==> src/rtl/mips_pkg.sv <==
// Shared definitions for the MIPS decode stage: widths, opcodes, instruction
// field positions and the opcode-to-control decoder.
package mips_pkg;

   localparam int XLEN    = 32;
   localparam int NREGS   = 32;
   localparam int RADDR_W = $clog2(NREGS);
   localparam logic [XLEN-1:0] RESET_PC = '0;

   localparam logic [5:0] OP_RTYPE = 6'b000000;
   localparam logic [5:0] OP_LW    = 6'b100011;
   localparam logic [5:0] OP_SW    = 6'b101011;
   localparam logic [5:0] OP_ADDI  = 6'b001000;
   localparam logic [5:0] OP_BEQ   = 6'b000100;
   localparam logic [5:0] OP_J     = 6'b000010;

   localparam int OP_MSB  = 31;
   localparam int OP_LSB  = 26;
   localparam int RS_MSB  = 25;
   localparam int RS_LSB  = 21;
   localparam int RT_MSB  = 20;
   localparam int RT_LSB  = 16;
   localparam int RD_MSB  = 15;
   localparam int RD_LSB  = 11;
   localparam int SH_MSB  = 10;
   localparam int SH_LSB  = 6;
   localparam int FN_MSB  = 5;
   localparam int FN_LSB  = 0;
   localparam int IMM_MSB = 15;
   localparam int IMM_LSB = 0;
   localparam int TGT_MSB = 25;
   localparam int TGT_LSB = 0;

   typedef struct packed {
      logic reg_write;
      logic reg_dst;
      logic alu_src;
      logic mem_read;
      logic mem_write;
   } ctrl_t;

   typedef struct packed {
      ctrl_t ctrl;
      logic  illegal;
   } dec_t;

   // Branches and jumps carry no datapath controls; unknown opcodes become NOPs.
   function automatic dec_t decode_op(input logic [5:0] op);
      dec_t d;
      d = '0;
      case (op)
         OP_RTYPE: begin
            d.ctrl.reg_write = 1'b1;
            d.ctrl.reg_dst   = 1'b1;
         end
         OP_LW: begin
            d.ctrl.reg_write = 1'b1;
            d.ctrl.alu_src   = 1'b1;
            d.ctrl.mem_read  = 1'b1;
         end
         OP_SW: begin
            d.ctrl.alu_src   = 1'b1;
            d.ctrl.mem_write = 1'b1;
         end
         OP_ADDI: begin
            d.ctrl.reg_write = 1'b1;
            d.ctrl.alu_src   = 1'b1;
         end
         OP_BEQ, OP_J: d = '0;
         default: d.illegal = 1'b1;
      endcase
      return d;
   endfunction

endpackage

==> src/rtl/mips_regfile.sv <==
// 32x32 register file: two combinational read ports with write-through bypass,
// one write port, r0 hardwired to zero, synchronous clear.
module mips_regfile
   import mips_pkg::*;
(
   input  logic               clk,
   input  logic               reset,
   input  logic [RADDR_W-1:0] rs_addr,
   input  logic [RADDR_W-1:0] rt_addr,
   output logic [XLEN-1:0]    rs_data,
   output logic [XLEN-1:0]    rt_data,
   input  logic               we,
   input  logic [RADDR_W-1:0] waddr,
   input  logic [XLEN-1:0]    wdata
);

   logic [XLEN-1:0] regs [NREGS];

   always_ff @(posedge clk) begin
      if (reset) begin
         for (int i = 0; i < NREGS; i++) begin
            regs[i] <= '0;
         end
      end else if (we && (waddr != '0)) begin
         regs[waddr] <= wdata;
      end
   end

   // A same-cycle writeback is forwarded so decode never sees a stale value.
   assign rs_data = (rs_addr == '0)              ? '0    :
                    (we && (waddr == rs_addr))   ? wdata : regs[rs_addr];
   assign rt_data = (rt_addr == '0)              ? '0    :
                    (we && (waddr == rt_addr))   ? wdata : regs[rt_addr];

endmodule

==> src/rtl/id_decode_stage.sv <==
// MIPS instruction-decode stage: IF/ID register, register file, control decode,
// load-use hazard detection, J/BEQ resolution and the ID/EX register.
module id_decode_stage
   import mips_pkg::*;
(
   input  logic               clk,
   input  logic               reset,
   input  logic [XLEN-1:0]    if_instr,
   input  logic [XLEN-1:0]    if_pc,
   input  logic               if_valid,
   input  logic               wb_we,
   input  logic [RADDR_W-1:0] wb_addr,
   input  logic [XLEN-1:0]    wb_data,
   input  logic               ex_mem_read,
   input  logic [RADDR_W-1:0] ex_rt,
   output logic               stall,
   output logic               jump,
   output logic [XLEN-1:0]    jmpammt,
   output logic               id_ex_valid,
   output logic [XLEN-1:0]    id_ex_pc,
   output logic [XLEN-1:0]    id_ex_rs_data,
   output logic [XLEN-1:0]    id_ex_rt_data,
   output logic [XLEN-1:0]    id_ex_imm,
   output logic [RADDR_W-1:0] id_ex_rs,
   output logic [RADDR_W-1:0] id_ex_rt,
   output logic [RADDR_W-1:0] id_ex_rd,
   output logic [4:0]         id_ex_shamt,
   output logic [5:0]         id_ex_funct,
   output logic               id_ex_reg_write,
   output logic               id_ex_reg_dst,
   output logic               id_ex_alu_src,
   output logic               id_ex_mem_read,
   output logic               id_ex_mem_write,
   output logic               id_ex_illegal
);

   // Flow control toward fetch: if_valid qualifies if_instr/if_pc; while stall is
   // high fetch must hold its PC and present the same word, and when jump is high
   // the word on if_* this cycle is discarded and fetch redirects to PC+4+jmpammt.
   logic [XLEN-1:0]    if_id_instr;
   logic [XLEN-1:0]    if_id_pc;
   logic               if_id_valid;

   logic [5:0]         op;
   logic [RADDR_W-1:0] rs, rt, rd;
   logic [4:0]         shamt;
   logic [5:0]         funct;
   logic [15:0]        imm;
   logic [25:0]        target;
   logic [XLEN-1:0]    rs_data, rt_data;
   dec_t               dec;
   ctrl_t              id_ex_ctrl;

   assign op     = if_id_instr[OP_MSB:OP_LSB];
   assign rs     = if_id_instr[RS_MSB:RS_LSB];
   assign rt     = if_id_instr[RT_MSB:RT_LSB];
   assign rd     = if_id_instr[RD_MSB:RD_LSB];
   assign shamt  = if_id_instr[SH_MSB:SH_LSB];
   assign funct  = if_id_instr[FN_MSB:FN_LSB];
   assign imm    = if_id_instr[IMM_MSB:IMM_LSB];
   assign target = if_id_instr[TGT_MSB:TGT_LSB];
   assign dec    = decode_op(op);

   mips_regfile u_regfile (
      .clk     (clk),
      .reset   (reset),
      .rs_addr (rs),
      .rt_addr (rt),
      .rs_data (rs_data),
      .rt_data (rt_data),
      .we      (wb_we),
      .waddr   (wb_addr),
      .wdata   (wb_data)
   );

   assign stall = if_id_valid && ex_mem_read && (ex_rt != '0) &&
                  ((ex_rt == rs) || (ex_rt == rt));

   // Branch compare uses the bypassed operands, so a same-cycle writeback counts.
   always_comb begin
      jump    = 1'b0;
      jmpammt = '0;
      if (if_id_valid && !stall) begin
         if (op == OP_J) begin
            jump    = 1'b1;
            jmpammt = {{4{target[25]}}, target, 2'b00};
         end else if (op == OP_BEQ) begin
            jump    = (rs_data == rt_data);
            jmpammt = {{14{imm[15]}}, imm, 2'b00};
         end
      end
   end

   always_ff @(posedge clk) begin
      if (reset) begin
         if_id_instr <= '0;
         if_id_pc    <= RESET_PC;
         if_id_valid <= 1'b0;
      end else if (stall) begin
         if_id_instr <= if_id_instr;
         if_id_pc    <= if_id_pc;
         if_id_valid <= if_id_valid;
      end else if (jump) begin
         if_id_valid <= 1'b0;
      end else begin
         if_id_instr <= if_instr;
         if_id_pc    <= if_pc;
         if_id_valid <= if_valid;
      end
   end

   always_ff @(posedge clk) begin
      if (reset) begin
         id_ex_valid   <= 1'b0;
         id_ex_pc      <= RESET_PC;
         id_ex_rs_data <= '0;
         id_ex_rt_data <= '0;
         id_ex_imm     <= '0;
         id_ex_rs      <= '0;
         id_ex_rt      <= '0;
         id_ex_rd      <= '0;
         id_ex_shamt   <= '0;
         id_ex_funct   <= '0;
         id_ex_ctrl    <= '0;
         id_ex_illegal <= 1'b0;
      end else begin
         id_ex_pc      <= if_id_pc;
         id_ex_rs_data <= rs_data;
         id_ex_rt_data <= rt_data;
         id_ex_imm     <= {{16{imm[15]}}, imm};
         id_ex_rs      <= rs;
         id_ex_rt      <= rt;
         id_ex_rd      <= rd;
         id_ex_shamt   <= shamt;
         id_ex_funct   <= funct;
         if (stall) begin
            id_ex_valid   <= 1'b0;
            id_ex_ctrl    <= '0;
            id_ex_illegal <= 1'b0;
         end else begin
            id_ex_valid   <= if_id_valid;
            id_ex_ctrl    <= if_id_valid ? dec.ctrl : '0;
            id_ex_illegal <= if_id_valid && dec.illegal;
         end
      end
   end

   assign id_ex_reg_write = id_ex_ctrl.reg_write;
   assign id_ex_reg_dst   = id_ex_ctrl.reg_dst;
   assign id_ex_alu_src   = id_ex_ctrl.alu_src;
   assign id_ex_mem_read  = id_ex_ctrl.mem_read;
   assign id_ex_mem_write = id_ex_ctrl.mem_write;

endmodule
==> config.mk <==
export PLATFORM = ihp-sg13g2
export DESIGN_NAME = id_decode_stage
export DESIGN_NICKNAME = d
export VERILOG_FILES = /design/src/rtl/mips_pkg.sv /design/src/rtl/mips_regfile.sv /design/src/rtl/id_decode_stage.sv
export SDC_FILE = /design/constraint.sdc
export NUM_CORES = 2
export LEC_CHECK = 0
export ABC_AREA = 1
export BUFFER_PORTS_ARGS = -buffer_cell sg13g2_buf_2
export CAP_MARGIN = 20
export CELL_PAD_IN_SITES_DETAIL_PLACEMENT = 0
export CELL_PAD_IN_SITES_GLOBAL_PLACEMENT = 1
export CORE_AREA = 20 20 545 548
export DETAILED_ROUTE_END_ITERATION = 16
export DIE_AREA = 0 0 565 568
export MAX_ROUTING_LAYER = Metal4
export PLACE_DENSITY = 0.84
export REMOVE_ABC_BUFFERS = 1
export SETUP_SLACK_MARGIN = 0.1
export SLEW_MARGIN = 20
export SYNTH_ARGS = -nofsm -noshare
export SYNTH_HDL_FRONTEND = slang
export SYNTH_HIERARCHICAL = 1
export SYNTH_SLANG_ARGS = --single-unit
==> constraint.sdc <==
create_clock -name clk -period 4.6 [get_ports clk]
set_input_delay 0.92 -clock clk [delete_from_list [all_inputs] [get_ports clk]]
set_output_delay 0.92 -clock clk [all_outputs]
set_load 0.01 [all_outputs]
== Yosys cells after proc, flatten, opt, wreduce, memory -nomap -nowiden ==
Memory sizes are Yosys's and may differ from the RTL's. A register that Yosys moved wholly into a read port is not among the register bits.
Cells that the tools add are included.

* Bits in registers: 210
* Memory bits (writable): 1,024
* Input bits: 111
* Output and inout port bits: 195
* Logic and storage cells: 84
* Memories: 1

{| class="wikitable"
|+ Memories
! name !! words !! bits a word !! rd ports !! clocked after Yosys merged registers in !! write ports !! RTL line !! source
|-
| u_regfile.regs || 32 || 32 || 2 || 2 || 32 || mips_regfile.sv:17 || <nowiki>logic [XLEN-1:0] regs [NREGS];</nowiki>
|}

* Eq/ne operators: 10
* Mux-type cells: 29
* Bitwise logic cells: 3
* Reductions and logical operators: 22

{| class="wikitable"
|+ Operators by type and width
! cell !! number
|-
| 2-to-1 mux 32 bit || 8
|-
| equality test 32 bit || 1
|-
| OR reduction 32 bit || 1
|-
| 2-to-1 mux 5 bit || 5
|-
| equality test 5 bit || 4
|-
| 2-to-1 mux 1 bit || 16
|-
| equality test 6 bit (second input constant) || 2
|-
| logical NOT 5 bit || 2
|-
| nonzero test 5 bit || 2
|-
| OR reduction 3 bit || 3
|-
| logical AND 1 bit || 8
|-
| equality test 6 x 2 -> 1 bit (second input constant) || 1
|-
| equality test 6 x 3 -> 1 bit (second input constant) || 1
|-
| equality test 6 x 4 -> 1 bit (second input constant) || 1
|-
| logical NOT 6 bit || 1
|-
| OR reduction 6 bit || 1
|-
| inverter 1 bit || 3
|-
| AND reduction 2 bit || 1
|-
| OR reduction 2 bit || 1
|-
| logical NOT 1 bit || 1
|-
| logical OR 1 bit || 1
|}

== Depth between registers and ports, before layout ==
* Depth in word-level cells: 12
* Gate-level depth with buffers: 29
* Depth with buffers taken out: 23

== By module ==
The synthesis kept the hierarchy.

{| class="wikitable"
|+ By module, submodules not included
! module !! times used !! cells each !! area each (µm²) !! seq. area each (µm²)
|-
| mips_regfile || 1 || 7,646 || 107,602.1 || 48,596.9
|-
| id_decode_stage || 1 || 945 || 15,591.1 || 9,503.8
|}

== Least setup slack after synthesis ==
Ideal clock, no wire load.

* Path type: input -> output
* From: input port wb_addr[4]
* To: output port jump
* Arrival time: 2.416 ns
* Data required time: 3.680 ns
* Path slack: 1.264 ns
* Stages: 22
* Path buffers: 5
* Cell sequence: buf_2 > xnor2_1 > nand3_1 > nor3_1 > nand2_1 > buf_4 > buf_2 > o21ai_1 > a21oi_1 > inv_1 > nor2_1 > nor2_1 > nand2_1 > nor2_1 > nand2_1 > nor2_1 > nand3_1 > nand2_1 > nand2_2 > buf_8 > buf_4 > inv_1

* Longest elaborated chain between the ends: 8
* Elaborated cells between the ends (all ways): 12
* Classes of those cells: eq/ne (3); mux (7); reduce/logical (2)

{| class="wikitable"
|+ Ends and longest elaborated chain
! element !! RTL line !! source
|-
| start: declaration || id_decode_stage.sv:12 || <nowiki>input logic [RADDR_W-1:0] wb_addr,</nowiki>
|-
| equality test 5 bit || mips_regfile.sv:31 || <nowiki>(we && (waddr == rs_addr)) ? wdata : regs[rs_addr];</nowiki>
|-
| logical AND 1 bit || mips_regfile.sv:31 ||
|-
| 2-to-1 mux 32 bit || mips_regfile.sv:31 ||
|-
| 2-to-1 mux 32 bit || mips_regfile.sv:30 || <nowiki>assign rs_data = (rs_addr == '0) ? '0 :</nowiki>
|-
| named net rs_data[16] || id_decode_stage.sv:50 || <nowiki>logic [XLEN-1:0] rs_data, rt_data;</nowiki>
|-
| equality test 32 bit || id_decode_stage.sv:88 || <nowiki>jump = (rs_data == rt_data);</nowiki>
|-
| 2-to-1 mux 1 bit || id_decode_stage.sv:87 || <nowiki>end else if (op == OP_BEQ) begin</nowiki>
|-
| 2-to-1 mux 1 bit || id_decode_stage.sv:84 || <nowiki>if (op == OP_J) begin</nowiki>
|-
| 2-to-1 mux 1 bit || id_decode_stage.sv:83 || <nowiki>if (if_id_valid && !stall) begin</nowiki>
|-
| end: declaration || id_decode_stage.sv:17 || <nowiki>output logic jump,</nowiki>
|}

The timed path passes the listed nets, and every way through them passes these cells.

== Worst setup path in the final report ==
* From: register if_id_instr[18]
* To: output port jump

* Longest elaborated chain between the ends: 8
* Elaborated cells between the ends (all ways): 14
* Classes of those cells: eq/ne (3); mux (5); reduce/logical (6)

{| class="wikitable"
|+ Ends and longest elaborated chain
! element !! RTL line !! source
|-
| start: declaration || id_decode_stage.sv:40 || <nowiki>logic [XLEN-1:0] if_id_instr;</nowiki>
|-
| start signal: assignment || id_decode_stage.sv:100 || <nowiki>if_id_instr <= if_id_instr;</nowiki>
|-
| start signal: assignment || id_decode_stage.sv:106 || <nowiki>if_id_instr <= if_instr;</nowiki>
|-
| equality test 5 bit || mips_regfile.sv:33 || <nowiki>(we && (waddr == rt_addr)) ? wdata : regs[rt_addr];</nowiki>
|-
| logical AND 1 bit || mips_regfile.sv:33 ||
|-
| 2-to-1 mux 32 bit || mips_regfile.sv:33 ||
|-
| 2-to-1 mux 32 bit (*) || mips_regfile.sv:32 || <nowiki>assign rt_data = (rt_addr == '0) ? '0 :</nowiki>
|-
| named net rt_data[6] || id_decode_stage.sv:50 ||
|-
| equality test 32 bit (*) || id_decode_stage.sv:88 ||
|-
| 2-to-1 mux 1 bit (*) || id_decode_stage.sv:87 ||
|-
| 2-to-1 mux 1 bit (*) || id_decode_stage.sv:84 ||
|-
| 2-to-1 mux 1 bit (*) || id_decode_stage.sv:83 ||
|}

Mark *: on every way through the listed nets, which the timed path passes. The rest lies on a longest branch.

==> metrics.md <==
| Metric | Value |
|---|---|
| Post-Layout Cell Count | 10,600 |
| Largest family of logic cells by synthesized area | simple AND/OR/NAND/NOR gates |
| Fmax | 234 MHz |
| Cell area after synthesis | 123,000 um2 |
| Place WS | 0.257 ns |
| Die Wd | 565 um |
| Sum of negative setup slack | 0 ns |
| Critical Path Max Stage Delay | 0.27 ns |
| Failing checks | max-fanout violations |
| Worst-path clk slew | 0.03 ns |
| Slowest cell on crit path | dfrbpq_2 |
| Reg2reg path depth | 28 |
| RR Endpoint | if_id_instr[22] |
| Max_slew headroom | 0.400 |
| Share of layout cells above drive strength 1 | 0.0910 |
| Die Y | 568 um |
| Final slew viol count | 0 |
| Vias post-DR | 69,554 |
| Tap Count | 0 |
| Syn-to-layout area delta | 16.0% |
| Metal4 GRT Util | 0.0114 |
| Hold buffer count at cts | 0 |
| Worst-Skew Late Latency | 0.44 ns |
| Pin count of the biggest net entering global routing | 17 |
| Skew final | 0.0174 ns |
| Htree depth | 5 |
| Grt Metal2 use | 0.360 |
| Number of placed cells counting well taps | 10,379 |
| Avg Cell Area, Syn | 14.3 um2 |
| Fin crit period | 4.28 ns |
| Max-fanout violation count | 2 |
| Footprint of the multi-input gates | 51,000 um2 |
| GRT busiest layer | Metal2 |
| Half-perimeter wire length after placement | 307 mm |
| Warnings from Yosys | 4 |
| Worst Path Arrival | 3.36 ns |
| Critical path data required time | 3.68 ns |
| Post-DRT Antenna Nets | 0 |
| Rows | 138 |
| CP Max Fanout | 8 |
| Wirelength, routed | 397 mm |
| R2r setup slk | 0.69 ns |
| HP Start | if_id_instr[29] |
| Slew @ Worst Pin | 1.51 ns |
| Seq. cell area | 58,100 um2 |
| Synthesized flop and latch total | 1,186 |
| Root buffer cell | buf_16 |
| Overall Global Routing Usage | 0.212 |
| Total of max-cap violations | 0 |
| CP startpoint | if_id_instr[18] |
| Crit start category | register |
| Cell count after synthesis | 8,591 |
| Final WS setup | 0.324 ns |
| Leakage | 8860 nW |
| Mux contribution to synthesized area | 0 |
| Pre-Repair DR Iteration Count | 6 |
| # fillers | 15,830 |
| Distinct cells, synth | 31 |
| # port buffers | 303 |
| Critical path type | reg -> out |
| Area of the core | 274,000 um2 |
| Die Area | 321,000 um2 |
| Via density | 6.56 |
| Synth top area cells | dfrbpq_1 (47%), nand2_1 (12%), o21ai_1 (10%) |
| Final setup violating endpoints | 0 |
| WL Metal4 | 41.3 mm |
| Final Hold Fails | 0 |
| # clock sinks | 1,186 |
| Fin crit share | 0.930 |
| DRC | 0 |
| Worst hold path type | reg -> reg |
| Initial Util | 0.450 |
| Setup crit end kind | primary output |
| Initial antenna violation count | 4 |
| Clk buf depth | 4 |
| GRT Metal3 Usage | 0.254 |
| RSZ-0062 raised after global routing | false |
| Power density over the cells | 186 nW/um2 |
| Routability Congestion | 0.753 |
| Compound-Gate Fraction of Synth Area | 0.167 |
| Nets | 10,696 |
| Routed wl Metal3 | 183 mm |
| CTS tree | built |
| Yosys top cell by area | dfrbpq_1 |
| Worst r2r src | if_id_instr[18] |
| Worst path cell trace | inv_4, nor2_2, buf_8, buf_8, buf_2, buf_1, a22oi_1, nand3_1, nand3_1, nand2_1, nand2_1, a21oi_1, xnor2_1, nand2_1, nor2_1, nand2_2, nor2_2, nand3_1, buf_2, nand2_1, nand2_2, inv_1, buf_2 |
| Most frequent CP cell | nand2_1 |
| Cts bufs inserted | 198 |
| WL/cell | 37.4 um |
| Initial DRC count | 7,048 |
| Worst setup path end | jump |
| Status | finished with violations |
| First-pass GRT wire length | 556 mm |
| Remaining Overflow, GRT | 0 |
| XOR/XNOR share of the synthesized area | 0.00518 |
| Post-synthesis simple-gate area fraction | 0.241 |
| Maximum VDD drop | 13,100 uV |
| Synth top area share | 0.472 |
| IO Pins | 306 |
| Placement Cell Area | 133,000 um2 |
| Routed Metal2 length | 173 mm |
| Vias in the first global route | 65,031 |
| Seq/Total Area, Yosys | 0.472 |
| Worst hold slack | 0.265 ns |
| Design area | 143,000 um2 |
registers in the layout, summed over array words and instances, names as in the netlist, 5 cells and up:
| signal | flops |
|---|---|
| id_ex_rt_data | 32 |
| id_ex_rs_data | 32 |
| if_id_pc | 32 |
| if_id_instr | 32 |
| u_regfile/regs | 992 |
| id_ex_imm | 16 |
| id_ex_rs | 5 |
| id_ex_rt | 5 |
| id_ex_pc | 32 |
power breakdown:
group	switching (mW)	internal (mW)	total, mW
sequential	0.0603	14.2	14.2
combinational	1.62	0.585	2.20
clock	3.43	6.64	10.1
total	5.11	21.4	26.5
placed cells by master, fill, tap and decap left out, drive strengths merged:
| master | count |
|---|---|
| nand2 | 2061 |
| buf | 1675 |
| o21ai | 1397 |
| tiehi | 1186 |
| dfrbpq | 1186 |
| nand3 | 728 |
| a21oi | 612 |
| inv | 583 |
| nor2 | 326 |
| nand2b | 312 |
| a22oi | 217 |
| nor2b | 169 |
| nor3 | 58 |
| xnor2 | 36 |
| nand4 | 23 |
| nand3b | 11 |
| xor2 | 8 |
| antennanp | 5 |
| a21o | 3 |
| tielo | 2 |
| nor4 | 1 |
| a221oi | 1 |
cells in the mapped netlist:
cell type,instances
buf_8,87
o21ai_1,1397
nand2_1,1964
nor2_1,317
nand2b_1,311
nand4_1,23
inv_4,4
buf_4,313
xnor2_1,36
nor3_1,55
nor2_2,9
tielo,1
nand2b_2,1
nor2b_1,169
tiehi,2
inv_1,562
buf_2,194
a221oi_1,1
nand3b_1,11
nor3_2,3
inv_2,17
nand3_1,728
xor2_1,8
a21o_1,3
a22oi_1,217
buf_1,244
dfrbpq_1,1186
nand2_2,97
buf_16,18
nor4_1,1
a21oi_1,612
critical path, delay by kind of cell, from the launching register on:
kind            cells  cell delay, ns
buf+inv             8            1.03
simple gates       12            1.20
flops               1            0.27
compound gates      2            0.29
xor+xnor            1            0.12
final cells by class:
class | instances | share of cell area
Antenna cell | 5 | 0.000191
Tie cell | 1188 | 0.0604
Inverter | 583 | 0.0228
Multi-Input combinational cell | 5963 | 0.357
Clock buffer | 210 | 0.0667
Timing Repair Buffer | 1465 | 0.0863
Sequential cell | 1186 | 0.407
logic make-up (layout without fill, tap and decap cells):
family | after synthesis | after routing
xor+xnor | 44 | 44
buf+inv | 1439 | 2258
simple gates | 3689 | 3689
flops | 1186 | 1186
compound gates | 2230 | 2230
other cells | 3 | 1193
metal layers:
| metal | share of wire | vias up |
|---|---|---|
| Metal1 | - | 31883 |
| Metal2 | 0.44 | 32953 |
| Metal3 | 0.46 | 4718 |
| Metal4 | 0.10 | 0 |
| Metal5 | 0 | - |
repair_timing:
item                                    in CTS  in global routing
resized for setup                           44                119
endpoints found under the setup margin       1                  1
pin swaps                                    1                  5
setup buffers                                4                  2
how the worst min path moves through the flow:
stage          slack [ns]       endpoint  cells after the start
5_1_grt              0.28   id_ex_pc[15]                      2
4_1_cts              0.26   id_ex_pc[15]                      2
2_1_floorplan        0.24  id_ex_reg_dst                      1
6_report             0.26  id_ex_reg_dst                      1
3_3_place_gp         0.26  id_ex_reg_dst                      1
3_5_place_dp         0.26   id_ex_pc[19]                      2
stage by stage:
| stage | power [mW] | utilization |
|---|---|---|
| after floorplan | 15.4 | - |
| after global placement | 16.4 | 0.485 |
| after detailed placement | 16.4 | 0.485 |
| after CTS | 26.3 | 0.521 |
| after global routing | 27.0 | 0.522 |
| final | 26.5 | 0.522 |
Note: power is estimated with default switching activity, not from simulation.
